### src/rtl/mips_pkg.sv
// mips_pkg: definitions shared by the MIPS memory-stage slice.
//   - mem_state_e : memory-access FSM states (IDLE, REQ, DONE)
//   - WB_REGWRITE / WB_MEMTOREG : bit positions inside the 2-bit WB control field
//   - DATA_W_DEF / REG_W_DEF : default data and register-index widths
//   - addr_aligned() : word-alignment check on the low address bits
package mips_pkg;

    localparam int DATA_W_DEF  = 32;
    localparam int REG_W_DEF   = 5;

    localparam int WB_REGWRITE = 1;
    localparam int WB_MEMTOREG = 0;

    typedef enum logic [1:0] {
        IDLE = 2'd0,
        REQ  = 2'd1,
        DONE = 2'd2
    } mem_state_e;

    // Word accesses only: both low address bits must be clear.
    function automatic logic addr_aligned(input logic [1:0] lsb);
        return (lsb == 2'b00);
    endfunction

endpackage

### src/rtl/mem_wb_reg.sv
// mem_wb_reg: MEM/WB pipeline register with bubble insertion.
//   clk, rst             : clock, asynchronous active-low reset
//   bubble               : 1 = clear WB control this edge and keep data outputs
//   is_load              : the instruction in MEM is a load (selects rdata_in)
//   WB_ctl_in, alu_in, reg_dst_in, rdata_in : values from the memory stage
//   WB_ctl_out, read_data_out, alu_out, reg_dst_out : registered outputs to WB
module mem_wb_reg
    import mips_pkg::*;
#(
    parameter int DATA_W = DATA_W_DEF,
    parameter int REG_W  = REG_W_DEF
) (
    input  logic              clk,
    input  logic              rst,
    input  logic              bubble,
    input  logic              is_load,
    input  logic [1:0]        WB_ctl_in,
    input  logic [DATA_W-1:0] alu_in,
    input  logic [REG_W-1:0]  reg_dst_in,
    input  logic [DATA_W-1:0] rdata_in,
    output logic [1:0]        WB_ctl_out,
    output logic [DATA_W-1:0] read_data_out,
    output logic [DATA_W-1:0] alu_out,
    output logic [REG_W-1:0]  reg_dst_out
);

    // Pipeline register: a bubble kills only the write-back controls so a
    // stalled or squashed instruction never writes the register file.
    always_ff @(posedge clk or negedge rst) begin
        if (!rst) begin
            WB_ctl_out    <= 2'b00;
            read_data_out <= '0;
            alu_out       <= '0;
            reg_dst_out   <= '0;
        end else if (bubble) begin
            WB_ctl_out    <= 2'b00;
        end else begin
            WB_ctl_out    <= WB_ctl_in;
            alu_out       <= alu_in;
            reg_dst_out   <= reg_dst_in;
            read_data_out <= is_load ? rdata_in : '0;
        end
    end

endmodule

### src/rtl/mem_stage_ctrl.sv
// mem_stage_ctrl: MIPS memory-stage controller.
//   Resolves beq/bne, runs a req/ack handshake to a variable-latency data
//   memory, stalls the upstream pipeline during an access and owns the
//   MEM/WB register (mem_wb_reg).
// Ports:
//   clk, rst (async active-low)
//   EX/MEM inputs : WB_ctl_in, MEMRead, MEMWrite, Branch, EQ_NE, eq_in, ne_in,
//                   bran_PC, ALU_result, WD, reg_dst
//   data memory   : dmem_req, dmem_we, dmem_addr, dmem_wdata, dmem_ack, dmem_rdata
//   pipeline      : stall, pc_src, pc_target
//   errors        : misalign_err (sticky), timeout_err (sticky)
//   MEM/WB        : WB_ctl_out, read_data_out, alu_out, reg_dst_out
// Build option: define MEM_TIMEOUT_EN to add a REQ watchdog of TIMEOUT cycles
// that aborts the access and sets timeout_err; otherwise REQ waits forever.
module mem_stage_ctrl
    import mips_pkg::*;
#(
    parameter int DATA_W  = DATA_W_DEF,
    parameter int REG_W   = REG_W_DEF,
    parameter int TIMEOUT = 64
) (
    input  logic              clk,
    input  logic              rst,
    input  logic [1:0]        WB_ctl_in,
    input  logic              MEMRead,
    input  logic              MEMWrite,
    input  logic              Branch,
    input  logic              EQ_NE,
    input  logic              eq_in,
    input  logic              ne_in,
    input  logic [DATA_W-1:0] bran_PC,
    input  logic [DATA_W-1:0] ALU_result,
    input  logic [DATA_W-1:0] WD,
    input  logic [REG_W-1:0]  reg_dst,
    output logic              dmem_req,
    output logic              dmem_we,
    output logic [DATA_W-1:0] dmem_addr,
    output logic [DATA_W-1:0] dmem_wdata,
    input  logic              dmem_ack,
    input  logic [DATA_W-1:0] dmem_rdata,
    output logic              stall,
    output logic              pc_src,
    output logic [DATA_W-1:0] pc_target,
    output logic              misalign_err,
    output logic              timeout_err,
    output logic [1:0]        WB_ctl_out,
    output logic [DATA_W-1:0] read_data_out,
    output logic [DATA_W-1:0] alu_out,
    output logic [REG_W-1:0]  reg_dst_out
);

    mem_state_e        state_r;
    logic              req_r;
    logic [DATA_W-1:0] rdata_r;
    logic              misalign_r;
    logic              op_s;
    logic              aligned_s;
    logic              stall_s;
    logic              bubble_s;

    assign op_s      = MEMRead | MEMWrite;
    assign aligned_s = addr_aligned(ALU_result[1:0]);

    // Branch resolution is purely combinational and ignores the FSM.
    assign pc_src    = Branch & (EQ_NE ? ne_in : eq_in);
    assign pc_target = bran_PC;

    // The EX/MEM register is frozen while stalled, so its outputs are the
    // request payload for the whole REQ phase.
    assign dmem_req     = req_r;
    assign dmem_we      = MEMWrite;
    assign dmem_addr    = ALU_result;
    assign dmem_wdata   = WD;
    assign misalign_err = misalign_r;
    assign stall        = stall_s;

    // Stall decode: the op is held in IDLE (while the request is launched) and REQ.
    always_comb begin
        stall_s = 1'b0;
        case (state_r)
            IDLE:    stall_s = op_s & aligned_s;
            REQ:     stall_s = 1'b1;
            DONE:    stall_s = 1'b0;
            default: stall_s = 1'b0;
        endcase
    end

    // A misaligned op is squashed into a bubble instead of being stalled.
    assign bubble_s = stall_s | ((state_r == IDLE) & op_s & ~aligned_s);

`ifdef MEM_TIMEOUT_EN
    localparam int CNT_W = ($clog2(TIMEOUT) > 8) ? $clog2(TIMEOUT) : 8;
    localparam logic [CNT_W-1:0] CNT_LAST = CNT_W'(TIMEOUT - 1);

    logic [CNT_W-1:0] cnt_r;
    logic             timeout_r;

    assign timeout_err = timeout_r;

    // Access FSM with watchdog: TIMEOUT REQ cycles without ack abort the access.
    always_ff @(posedge clk or negedge rst) begin
        if (!rst) begin
            state_r    <= IDLE;
            req_r      <= 1'b0;
            rdata_r    <= '0;
            misalign_r <= 1'b0;
            cnt_r      <= '0;
            timeout_r  <= 1'b0;
        end else begin
            case (state_r)
                IDLE: begin
                    if (op_s && aligned_s) begin
                        state_r <= REQ;
                        req_r   <= 1'b1;
                        cnt_r   <= '0;
                    end else if (op_s) begin
                        misalign_r <= 1'b1;
                    end
                end
                REQ: begin
                    if (dmem_ack) begin
                        rdata_r <= dmem_rdata;
                        req_r   <= 1'b0;
                        state_r <= DONE;
                    end else if (cnt_r == CNT_LAST) begin
                        timeout_r <= 1'b1;
                        rdata_r   <= '0;
                        req_r     <= 1'b0;
                        state_r   <= DONE;
                    end else begin
                        cnt_r <= cnt_r + {{(CNT_W-1){1'b0}}, 1'b1};
                    end
                end
                DONE: begin
                    state_r <= IDLE;
                end
                default: begin
                    state_r <= IDLE;
                    req_r   <= 1'b0;
                end
            endcase
        end
    end
`else
    assign timeout_err = 1'b0;

    // Access FSM: REQ holds until the memory acknowledges.
    always_ff @(posedge clk or negedge rst) begin
        if (!rst) begin
            state_r    <= IDLE;
            req_r      <= 1'b0;
            rdata_r    <= '0;
            misalign_r <= 1'b0;
        end else begin
            case (state_r)
                IDLE: begin
                    if (op_s && aligned_s) begin
                        state_r <= REQ;
                        req_r   <= 1'b1;
                    end else if (op_s) begin
                        misalign_r <= 1'b1;
                    end
                end
                REQ: begin
                    if (dmem_ack) begin
                        rdata_r <= dmem_rdata;
                        req_r   <= 1'b0;
                        state_r <= DONE;
                    end
                end
                DONE: begin
                    state_r <= IDLE;
                end
                default: begin
                    state_r <= IDLE;
                    req_r   <= 1'b0;
                end
            endcase
        end
    end
`endif

    mem_wb_reg #(
        .DATA_W (DATA_W),
        .REG_W  (REG_W)
    ) u_mem_wb (
        .clk           (clk),
        .rst           (rst),
        .bubble        (bubble_s),
        .is_load       (MEMRead),
        .WB_ctl_in     (WB_ctl_in),
        .alu_in        (ALU_result),
        .reg_dst_in    (reg_dst),
        .rdata_in      (rdata_r),
        .WB_ctl_out    (WB_ctl_out),
        .read_data_out (read_data_out),
        .alu_out       (alu_out),
        .reg_dst_out   (reg_dst_out)
    );

endmodule

### config.mk
export PLATFORM = ihp-sg13g2
export DESIGN_NAME = mem_stage_ctrl
export DESIGN_NICKNAME = d
export VERILOG_FILES = /design/src/rtl/mips_pkg.sv /design/src/rtl/mem_wb_reg.sv /design/src/rtl/mem_stage_ctrl.sv
export SDC_FILE = /design/constraint.sdc
export NUM_CORES = 1
export LEC_CHECK = 0
export ABC_AREA = 1
export BUFFER_PORTS_ARGS = -buffer_cell sg13g2_buf_2
export CAP_MARGIN = 5
export CORE_ASPECT_RATIO = 1.75
export CORE_UTILIZATION = 36
export CTS_BUF_LIST = sg13g2_buf_16
export CTS_CLUSTER_SIZE = 5
export DETAILED_ROUTE_END_ITERATION = 12
export PLACE_DENSITY = 0.68
export SYNTH_ARGS = -nofsm -noshare
export SYNTH_HDL_FRONTEND = slang
export SYNTH_SLANG_ARGS = --single-unit
### constraint.sdc
create_clock -name clk -period 0.9 [get_ports clk]
set_input_delay 0.045 -clock clk [delete_from_list [all_inputs] [get_ports clk]]
set_output_delay 0.045 -clock clk [all_outputs]
set_load 0.01 [all_outputs]
# Word level (Yosys, flattened, before mapping)
# Index checks and enable logic that the tools add are counted.
# totals
word_cells,38
in_bits,144
out_inout_bits,173
ff_bits,107
# op_classes
n_reduce_logical,7
muxes,10
eq_ne,4
n_bitwise,9
# ops
cell,n
$mux 32,1
$mux 2,3
$reduce_and 3->1,2
$and 1x1->1,4
$logic_not 2->1,2
$pmux 2 s2,1
$reduce_and 2->1,2
$mux 1,3
$not 1->1,3
$pmux 1 s3,1
$eq 2x1->1 const B,1
$eq 2x2->1 const B,1
$ne 2x1->1 const B,1
$ne 2x2->1 const B,1
$or 1x1->1,2
$pmux 1 s2,1
$logic_and 1x1->1,1

# Logic depth before layout (Yosys ltp)
# Gate-level depths: netlist of run 1.
# depth
depth_word,5
depth_mapped,10
mapped_depth_nobuf,6

# Modules after synthesis
# From an unflattened synthesis of run 1, not the netlist that was laid out.
# hier_totals
cells_unflattened,564
area_unflattened_um2,9102.8
# by_module_without_submodules
mod,area_each_um2,cells_per_inst,n_inst
mem_wb_reg,5406.9,300,1
mem_stage_ctrl,3695.9,264,1

# Worst setup path before layout of run 1
# No wires, ideal clock.
# synth_timing
path_kind,reg-to-reg
start,register state_r[0]
end,register rdata_r[10]
t_arrival_ns,0.792
slack_ns,-0.014
path_stages_with_launch,7
period_less_slack_ns,0.914
n_path_buf,1
required_time_ns,0.778
path_cell_list,dfrbpq_1 > inv_1 > nor2_1 > inv_1 > nor2_2 > buf_4 > mux2_1
# synth_via
elab_chain_cells,2
# synth_rtl
element,line_no,text
from (decl),mem_stage_ctrl.sv:52,mem_state_e state_r;
from (signal assigned),mem_stage_ctrl.sv:150,state_r <= IDLE;
from (signal assigned),mem_stage_ctrl.sv:158,state_r <= REQ;
from (signal assigned),mem_stage_ctrl.sv:168,state_r <= DONE;
$eq 2x1->1,mem_stage_ctrl.sv:155,case (state_r)
$reduce_and 2->1 (no line),-,
to (signal assigned),mem_stage_ctrl.sv:166,rdata_r <= dmem_rdata;
to (decl),mem_stage_ctrl.sv:54,logic [DATA_W-1:0] rdata_r;
# No other way between the ends.
# A chain may end at the register's enable or synchronous reset.

# Worst setup path in the final report of run 1
# layout_timing
start,register state_r[1]
end,register u_mem_wb.read_data_out[1]
# layout_via
elab_chain_cells,4
word_cells_on_any_way,6
classes_between,1 x eq/ne; 1 x mux; 3 x bitwise; 1 x reduce/logical
# layout_rtl
element,line_no,text
$logic_not 2->1,"mem_stage_ctrl.sv:80, mem_stage_ctrl.sv:89",
$and 1x1->1 (2 in a row),mem_stage_ctrl.sv:89,assign bubble_s = stall_s | ((state_r == IDLE) & op_s & ~aligned_s);
$or 1x1->1 *,mem_stage_ctrl.sv:89,
to (signal assigned),mem_wb_reg.sv:41,read_data_out <= is_load ? rdata_in : '0;
to (decl),mem_wb_reg.sv:22,"output logic [DATA_W-1:0] read_data_out,"
# Mark *: on every way between the ends. The rest lies on a longest branch, timed or not.

==> results.md, run 1 <==
- Status: finished with violations
- Failing checks: fanout limit, setup timing
- Num tapcells: 0
- Std-Cell Rows: 55
- Insertion delay to the later sink of the worst-skew pair: approximately 210 ps
- CTS H-tree lvls: 4
- Leak: approximately 850 nW
- Final Critical Period: 1000 ps
- Root buffer cell: buf_16
- # fillers: around 1300
- Die width: 156 µm
- P&R area growth vs syn: 48.0%
- Pre-CTS setup slack: -136 ps
- # DRC: 0
- Final Max Tran Viols: 0
- Synth Cell Area: 9210 µm²
- Initial Util: between 30% and 40%
- DRT Pass-1 Iters: 4
- Vias/cell: 5.16
- TritonCTS clock tree: built
- Worst rel slew slack: 91.2%
- Final WL: 20900 µm
- Share of cells above drive strength 1: 45.3%
- First-pass GRT wire length: about 30000 µm
- I/O pin total: 317
- Endpoints failing setup: 100
- Yosys Warn Count: 1
- CP Max Fanout: 7
- Cell Pwr Density: 1250 nW/µm²
- Worst-Margin Slew: 222 ps
- F_max: 997 MHz
- Die Ht: 247 µm
- HPWL after DPL: 15600 µm
- Max-fanout violation count: 1
- CP delay by family, top: buffers and inverters
- Syn Area/Cell: roughly 16 µm²
- Buffers added on ports: 187
- Synth cell types: 17
- Largest net degree at the start of global routing: 17
- Tcrit/Tclk final: 111%
- Total CTS buffers: 17
- GPL Wtd Cong: around 0.5
- Final ANT Viol Nets: 0
- Commonest non-fill, non-tap cell in the layout: buf_2
- Worst clock skew: 2.79 ps
- Gr usage total: under 10%
- Final TNS setup: -5210 ps
- Clk slew on worst S/H paths: 30 ps
- Initial antenna violation count: 0
- WL/cell: 26.3 µm
- #FFs+latches synth: approximately 110
- CTS max path bufs: 2
- Critical path endpoint category: flop
- Antenna Cells: 0
- HP Class: in2reg
- Vias: approximately 4100
- Syn Inst Count: 567
- CP arrival: 1090 ps
- Critical path's largest stage delay: 190 ps
- GRT overflow: 0
- WHS: 19.9 ps
- Hold Vio Cnt, Final: 0
- Final worst slack: -103 ps
- Seq/Total Area, Yosys: 56.9%
- CP Launch Type: flop
- Max VDD drop: 18.8 mV
- Commonest cells after routing, fill and taps aside: 201 x buf_2, 105 x dfrbpq_1, 92 x nand2_1, 80 x nand2_2, 71 x nand3_1
- Slowest CP cell: dfrbpq_2
- Post-Syn Nets: between 700 and 800
- Number of global-route vias before repair: 4343
- DIE AREA: 38400 µm²
- Drt first-iter violations: 141
- Crit path buffers/inverters: 4
- MaxCap Viol Count: 0
- Clk sink count: 107
- Core footprint: 25000 µm²
- RSZ-0062 raised after global routing: true
- WS Path Type: reg2reg
- Final nets: 935
- CP cell instances: inv_2, nor2b_2, a21oi_2, buf_8, buf_16, buf_4, nand3_1, nand2_1
- CP required: just under 1000 ps
- Post-route core utilization: 54.4%
-- repair_timing --
item,in CTS,in global routing
hold endpoints to repair,36,4
pin swaps,3,25
hold buffers,36,4
setup buffers,18,8
gates resized for setup,36,130
setup endpoints to repair,99,106
-- cell usage after synthesis --
cell type	count	area share, %
nand2_2	1	0.12
buf_2	8	0.79
buf_4	4	0.63
mux2_1	32	6.3
tielo	1	0.079
nand2_1	171	13
buf_1	108	8.5
nand3_1	71	7.0
nor2_2	3	0.35
nor2_1	3	0.24
buf_8	9	2.3
a21oi_1	3	0.30
nor2b_1	3	0.30
dfrbpq_1	107	57
inv_1	39	2.3
nand2b_1	1	0.099
o21ai_1	3	0.30
-- final cells by class --
class | instances | area (µm²) | area share (%)
repair buffers | 334 | 4430 | 32.5
clock inverters | 5 | 27.2 | 0.200
flip-flops and latches | 107 | 5250 | 38.5
inverters | 39 | 230 | 1.69
multi-input cells | 291 | 2920 | 21.4
clock buffers | 17 | 771 | 5.66
tie cells | 1 | 7.26 | 0.0532
-- routing by layer --
layer,routed length (µm),track usage (%),vias to the layer above
Metal3,9260,11.2,72
Metal2,11400,17.2,1815
Metal1,-,-,2214
Metal5,0,0,-
Metal4,223,0.299,0
-- where the power goes --
part | internal [mW] | switching, mW
Sequential | 8.41 | 0.527
Combinational | 2.34 | 1.69
Clock | 2.74 | 1.36
Total | 13.5 | 3.58
-- worst register-to-register path, stage by stage, from the launching register on --
cell      delay [ps]
dfrbpq_2         190
inv_2             30
nor2b_2           90
a21oi_2          100
buf_8            100
buf_16            70
buf_4            100
nand3_1          130
nand2_1           60
-- cells by family (layout without fill, tap and decap cells) --
family / after synthesis / after routing / share of synthesized area (%)
DFF: 107 / 107 / 56.9
AOI/OAI and AO/OA: 6 / 6 / 0.591
buffers and inverters: 168 / 395 / 14.5
muxes: 32 / 32 / 6.30
other: 1 / 1 / 0.0788
and+or+nand+nor: 253 / 253 / 21.6
-- stage by stage --
stage | area, µm² | power (mW) | instances
after floorplan | 9210 | 10.5 | 567
after global placement | 10800 | 11.9 | 708
after detailed placement | 10800 | 11.9 | 708
after CTS | 12600 | 16.4 | 784
after global routing | 13600 | 17.8 | 794
final | 13600 | 17.1 | 794
-- flip-flops by register name (all words and copies together) (netlist names) --
register                flops
u_mem_wb.WB_ctl_out         2
u_mem_wb.reg_dst_out        5
state_r                     2
dmem_req                    1
misalign_err                1
u_mem_wb.read_data_out     32
rdata_r                    32
u_mem_wb.alu_out           32
-- final timing paths --
check | start | endpoint | slack [ps] | depth (start not counted)
setup / recovery | state_r[1]$_DFFE_PN0P_ | u_mem_wb.read_data_out[1]$_DFFE_PN0N_ | -100 | 8
hold / removal | ALU_result[11] | u_mem_wb.alu_out[11]$_DFFE_PN0N_ | 20 | 3
min in group asynchronous | rst | rdata_r[28]$_DFFE_PN0P_ | 130 | 1
setup reg to reg | state_r[1]$_DFFE_PN0P_ | u_mem_wb.read_data_out[1]$_DFFE_PN0N_ | -100 | 8
hold reg to reg | u_mem_wb.read_data_out[18]$_DFFE_PN0N_ | u_mem_wb.read_data_out[18]$_DFFE_PN0N_ | 280 | 2
max in group asynchronous | rst | u_mem_wb.alu_out[19]$_DFFE_PN0N_ | 390 | 3
(Power assumes the default switching activity.)
==> inputs of run 2 (changes only) <==
--- a/config.mk
+++ b/config.mk
@@ -5,15 +5,16 @@
 export SDC_FILE = /design/constraint.sdc
 export NUM_CORES = 1
 export LEC_CHECK = 0
-export ABC_AREA = 1
 export BUFFER_PORTS_ARGS = -buffer_cell sg13g2_buf_2
 export CAP_MARGIN = 5
+export CELL_PAD_IN_SITES_DETAIL_PLACEMENT = 1
+export CELL_PAD_IN_SITES_GLOBAL_PLACEMENT = 1
 export CORE_ASPECT_RATIO = 1.75
-export CORE_UTILIZATION = 36
+export CORE_UTILIZATION = 31
 export CTS_BUF_LIST = sg13g2_buf_16
 export CTS_CLUSTER_SIZE = 5
 export DETAILED_ROUTE_END_ITERATION = 12
-export PLACE_DENSITY = 0.68
+export PLACE_DENSITY = 0.77
 export SYNTH_ARGS = -nofsm -noshare
 export SYNTH_HDL_FRONTEND = slang
 export SYNTH_SLANG_ARGS = --single-unit
==> results.md, run 2 <==
- I/O pin total: 317
- Commonest non-fill, non-tap cell in the layout: buf_2
- Die width: 160 µm
- Crit-path most repeated cell: buf_16
- Antenna Cells: 0
- Most frequent cell after synthesis: dfrbpq_1
- Critical path's largest stage delay: around 200 ps
- Vias/cell: 5.45
- CP Launch Type: flop
- Pre-CTS setup slack: -140 ps
- CP required: 1000 ps
- WHS: around 27 ps
- Post-route core utilization: 42.9%
- Yosys top cell area share: 61.8%
- Seq/Total Area, Yosys: 61.8%
- Status: finished with violations
- Post-Syn Nets: 519
- Post-route insts no fill: around 560
- CP Max Fanout: 8
- Cell Pwr Density: 1290 nW/µm²
- First-pass GRT wire length: 27600 µm
- Worst-Margin Slew: approximately 240 ps
- Primary FF master, synth: dfrbpq_1
- # DRC: 0
- Top cells by area, synth: dfrbpq_1 62%, mux2_1 15%, buf_1 8.4%
- CTS max path bufs: 2
- Final ANT Viol Nets: 0
- CP arrival: 1010 ps
- Leak: 1020 nW
- Final nets: a little over 700
- P&R area growth vs syn: 35.7%
- Die Ht: 254 µm
- MaxCap Viol Count: 0
- Final WL: 18600 µm
- Core footprint: 26800 µm²
- Commonest cells after routing, fill and taps aside: 196 x buf_2, 106 x dfrbpq_1, 70 x mux2_1, 36 x dlygate4sd3_1, 34 x and2_1
- Std-Cell Rows: 57
- CP cell instances: buf_2, a21oi_2, buf_8, buf_16, buf_16, a21o_1
- Metal4 routed WL: 154 µm
- Max VDD drop: 17.7 mV
- HP Class: in2reg
- Yosys top cell by area: dfrbpq_1
- Metal3 wire len: 8200 µm
- Drt first-iter violations: 73
- Root buffer cell: buf_16
- Clk sink count: 107
- Vias: 3076
- Top Metal Used: Metal4
- Buffers added on ports: 187
- WL/cell: 33.0 µm
- Insertion delay to the later sink of the worst-skew pair: 220 ps
- Syn Inst Count: 375
- R2R depth: 6
- Worst clock skew: 5.49 ps
- Final Critical Period: 915 ps
- Yosys Warn Count: 1
- Slowest CP cell: dfrbpq_2
- HPWL after DPL: 14700 µm
- Hold Path Stages: 2
- Clk slew on worst S/H paths: ~30 ps
- DRT Pass-1 Iters: 4
- # fillers: 1706
- Endpoints failing setup: 5
- Largest net degree at the start of global routing: 17
- Top Registers: rdata_r: 32 flops, u_mem_wb.alu_out: 32 flops, u_mem_wb.read_data_out: 32 flops
- Synth Cell Area: 8480 µm²
- Metal2 Wirelength: slightly above 10000 µm
- Tcrit/Tclk final: 102%
- RSZ-0062 raised after global routing: true
- GPL Wtd Cong: 0.580
- Total CTS buffers: 17
- Gr usage total: between 6 and 7%
- Critical path endpoint category: flop
- F_max: 1090 MHz
- Top post-synthesis cells by count: 107 x dfrbpq_1, 98 x buf_1, 70 x mux2_1
- Initial Util: between 30% and 40%
- Max-fanout violation count: 1
- Worst rel slew slack: 90.4%
- CTS H-tree lvls: 4
- Synth cell types: 22
- GRT overflow: 0
- DIE AREA: 40600 µm²
- #FFs+latches synth: 107
- Final worst slack: -14.9 ps
- TritonCTS clock tree: built
- Share of cells above drive strength 1: 43.3%
- Number of global-route vias before repair: 3484
- WS Path Type: reg2reg
- Syn Area/Cell: 22.6 µm²
- Hold Vio Cnt, Final: 0
- Initial antenna violation count: 0
- Final TNS setup: -39.3 ps
- Num tapcells: 0
- Final Max Tran Viols: 0
- Dpl cells: 492
- Failing checks: fanout limit, setup timing
run 2: cell types whose count changed in the layout (fill, tap and decap cells not counted), moves of 34 or more:
cell	previous run	this run
and2_1	0	34
nand3_1	71	0
nand2_1	92	1
nand2_2	80	0
mux2_1	32	70
inv_1	40	6
run 2: stage by stage:
step	cell area [µm²]	total power, mW
after floorplan	8480	9.56
after global placement	9770	10.5
after detailed placement	9770	10.6
after CTS	11000	14.8
after global routing	11500	15.4
final	11500	14.8
run 2: cell type report:
type	count	area, µm²	area share, %
clock inverter	5	27.2	0.237
timing repair buffer	281	3300	28.7
clock buffer	17	771	6.71
sequential	107	5240	45.6
inverter	2	12.7	0.110
multi-input combinational	151	2130	18.6
tie	1	7.26	0.0631
run 2: where the power goes:
| part | internal (mW) | switching [mW] | total, mW |
|---|---|---|---|
| sequential | 8.01 | 0.397 | 8.41 |
| combinational | 1.45 | 0.856 | 2.31 |
| clock | 2.74 | 1.38 | 4.12 |
run 2: critical path, delay by kind of cell, from the launching register on:
kind            cells  cell delay (ps)
flops               1              200
compound gates      2              200
buf+inv             4              390
run 2: repair_timing:
item,CTS,global route
endpoints found under the setup margin,13,59
pin swaps,1,16
resized for setup,6,14
setup buffers,4,10
hold buffers,21,15
hold endpoints to repair,21,15
run 2: logic make-up after synthesis:
family,synth area share (%)
flops,61.8
mux,15.0
simple gates,4.79
compound gates,5.39
other cells,0.0856
buf+inv,12.9
run 2: worst paths after layout:
path,from,to,slack [ps]
setup reg to reg,state_r[1]$_DFFE_PN0P_,u_mem_wb.read_data_out[5]$_DFFE_PN0N_,-10
setup / recovery,state_r[1]$_DFFE_PN0P_,u_mem_wb.read_data_out[5]$_DFFE_PN0N_,-10
hold reg to reg,dmem_req$_DFFE_PN0P_,dmem_req$_DFFE_PN0P_,290
hold / removal,dmem_rdata[8],rdata_r[8]$_DFFE_PN0P_,30
max in group asynchronous,rst,rdata_r[27]$_DFFE_PN0P_,480
min in group asynchronous,rst,misalign_err$_DFFE_PN0P_,90
run 2: metal layers:
metal / GRT usage (%) / vias to the layer above
Metal5: 0 / -
Metal4: 0.332 / 0
Metal3: 9.57 / 60
Metal2: 15.5 / 1404
Metal1: - / 1612
==> inputs of run 3 (changes only) <==
--- a/config.mk
+++ b/config.mk
@@ -7,14 +7,14 @@
 export LEC_CHECK = 0
 export BUFFER_PORTS_ARGS = -buffer_cell sg13g2_buf_2
 export CAP_MARGIN = 5
-export CELL_PAD_IN_SITES_DETAIL_PLACEMENT = 1
-export CELL_PAD_IN_SITES_GLOBAL_PLACEMENT = 1
+export CELL_PAD_IN_SITES_DETAIL_PLACEMENT = 2
+export CELL_PAD_IN_SITES_GLOBAL_PLACEMENT = 2
 export CORE_ASPECT_RATIO = 1.75
-export CORE_UTILIZATION = 31
+export CORE_UTILIZATION = 25
 export CTS_BUF_LIST = sg13g2_buf_16
 export CTS_CLUSTER_SIZE = 5
 export DETAILED_ROUTE_END_ITERATION = 12
-export PLACE_DENSITY = 0.77
+export PLACE_DENSITY = 0.76
 export SYNTH_ARGS = -nofsm -noshare
 export SYNTH_HDL_FRONTEND = slang
 export SYNTH_SLANG_ARGS = --single-unit
==> results.md, run 3 (synthesis results as in run 2) <==
- Status: finished with violations
- Failing checks: fanout limit, setup timing
- Top Metal Used: Metal4
- # DRC: 0
- # fillers: 2158
- Antenna Cells: 0
- Largest net degree at the start of global routing: 17
- Commonest non-fill, non-tap cell in the layout: buf_2
- Final Max Tran Viols: 0
- Metal3 wire len: 8460 µm
- CP Max Fanout: 4
- Total CTS buffers: 17
- Leak: 1470 nW
- P&R area growth vs syn: 37.9%
- Endpoints failing setup: 1
- CP arrival: 860 ps
- Cell Pwr Density: between 1000 and 1500 nW/µm²
- GRT overflow: 0
- Buffers added on ports: 187
- Worst rel slew slack: 91.3%
- F_max: 1100 MHz
- First-pass GRT wire length: 30100 µm
- I/O pin total: 317
- Num tapcells: 0
- HP Class: in2reg
- Metal4 routed WL: 229 µm
- Total Power: 15.0 mW
- Top Registers: rdata_r: 32 flops, u_mem_wb.alu_out: 32 flops, u_mem_wb.read_data_out: 32 flops
- Post-route insts no fill: 576
- WL/cell: 37.0 µm
- Metal2 Wirelength: between 10000 and 15000 µm
- GPL Wtd Cong: 0.577
- Clk slew on worst S/H paths: 30 ps
- Commonest cells after routing, fill and taps aside: 197 x buf_2, 105 x dfrbpq_1, 70 x mux2_1, 42 x dlygate4sd3_1, 34 x and2_1
- Pre-CTS setup slack: -280 ps
- DRT Pass-1 Iters: 4
- RSZ-0062 raised after global routing: true
- Max VDD drop: 13.5 mV
- Initial Util: 25.3%
- Max-fanout violation count: 1
- Vias/cell: 5.55
- Initial antenna violation count: 0
- WS Path Type: reg2out
- Post-route core utilization: between 30% and 40%
- Gr usage total: 5.80%
- Clk sink count: 107
- Root buffer cell: buf_16
- Tcrit/Tclk final: 101%
- Vias: between 3000 and 4000
- CTS H-tree lvls: 4
- Die Ht: 279 µm
- Worst-Margin Slew: between 200 and 250 ps
- Core footprint: about 34000 µm²
- CTS max path bufs: 2
- Drt first-iter violations: 125
- MaxCap Viol Count: 0
- Design Area, Final: 11700 µm²
- Final Critical Period: 910 ps
- CP required: 850 ps
- Final ANT Viol Nets: 0
- Final nets: 717
- Dpl cells: ~500
- Hold Vio Cnt, Final: 0
- Share of cells above drive strength 1: ~43%
- Final worst slack: -9.95 ps
- TritonCTS clock tree: built
- Number of global-route vias before repair: roughly 3500
- Worst clock skew: between 3 and 4 ps
- CP Launch Type: flop
- Die width: approximately 170 µm
- Critical path endpoint category: output pin
- Std-Cell Rows: 64
- DIE AREA: 48500 µm²
- HPWL after DPL: 16400 µm
- Placed Area: 9740 µm²
- Final WL: 21300 µm
- Insertion delay to the later sink of the worst-skew pair: 220 ps
==> run 3: cell types whose count changed in the layout (fill, tap and decap cells not counted) <==
cell and change:
buf_2 +1, dlygate4sd3_1 +6, inv_4 +1, dfrbpq_1 -1, buf_1 +1, inv_2 -1, buf_16 -1, dfrbpq_2 +1
buf_8 +5
==> run 3: where the power goes <==
group	switching (mW)	total (mW)	internal, mW
Clock	1.40	4.14	2.74
Combinational	0.920	2.42	1.50
Sequential	0.405	8.41	8.01
Total	2.72	15.0	12.3
==> run 3: area by class of cell <==
type | instances | area (µm²) | area share, %
clock buffer | 17 | 771 | 6.60
clock inverter | 5 | 27.2 | 0.233
inverter | 2 | 16.3 | 0.140
multi-input combinational | 151 | 2130 | 18.2
sequential | 107 | 5250 | 44.9
tie | 1 | 7.26 | 0.0621
timing repair buffer | 293 | 3490 | 29.9
==> run 3: worst paths after layout <==
path,to,from,slack (ps),cells after the start
min,rdata_r[6]$_DFFE_PN0P_,dmem_rdata[6],20,2
max reg2reg,u_mem_wb.read_data_out[17]$_DFFE_PN0N_,state_r[0]$_DFFE_PN0P_,10,7
max,stall,state_r[1]$_DFFE_PN0P_,-10,4
min reg2reg,dmem_req$_DFFE_PN0P_,dmem_req$_DFFE_PN0P_,300,2
min in group asynchronous,u_mem_wb.alu_out[6]$_DFFE_PN0N_,rst,110,1
max in group asynchronous,u_mem_wb.alu_out[3]$_DFFE_PN0N_,rst,430,3
==> run 3: metrics by stage <==
stage	setup TNS [ps]	hold WS, ps
global placement	0	90.0
floorplan	0	135
CTS	-47.3	0.0287
finish	-9.95	24.4
detailed placement	-5630	90.0
global route	-1040	0.0132
==> run 3: layer usage <==
metal	vias up	track usage [%]
Metal1	1646	-
Metal5	-	0
Metal2	1492	16.0
Metal4	0	0.339
Metal3	58	7.92
==> run 3: worst max-delay path, stage by stage (launching register included) <==
cell and delay (ps):
dfrbpq_2 200, buf_8 80, or4_1 180, o21ai_1 60, buf_2 130
==> run 3: repair_timing <==
action / CTS / global route
setup buffers: 2 / 9
pin swaps: 2 / 2
hold buffers: 28 / 14
hold endpoints to repair: 28 / 14
setup endpoints to repair: 47 / 60
gates resized for setup: 22 / 15
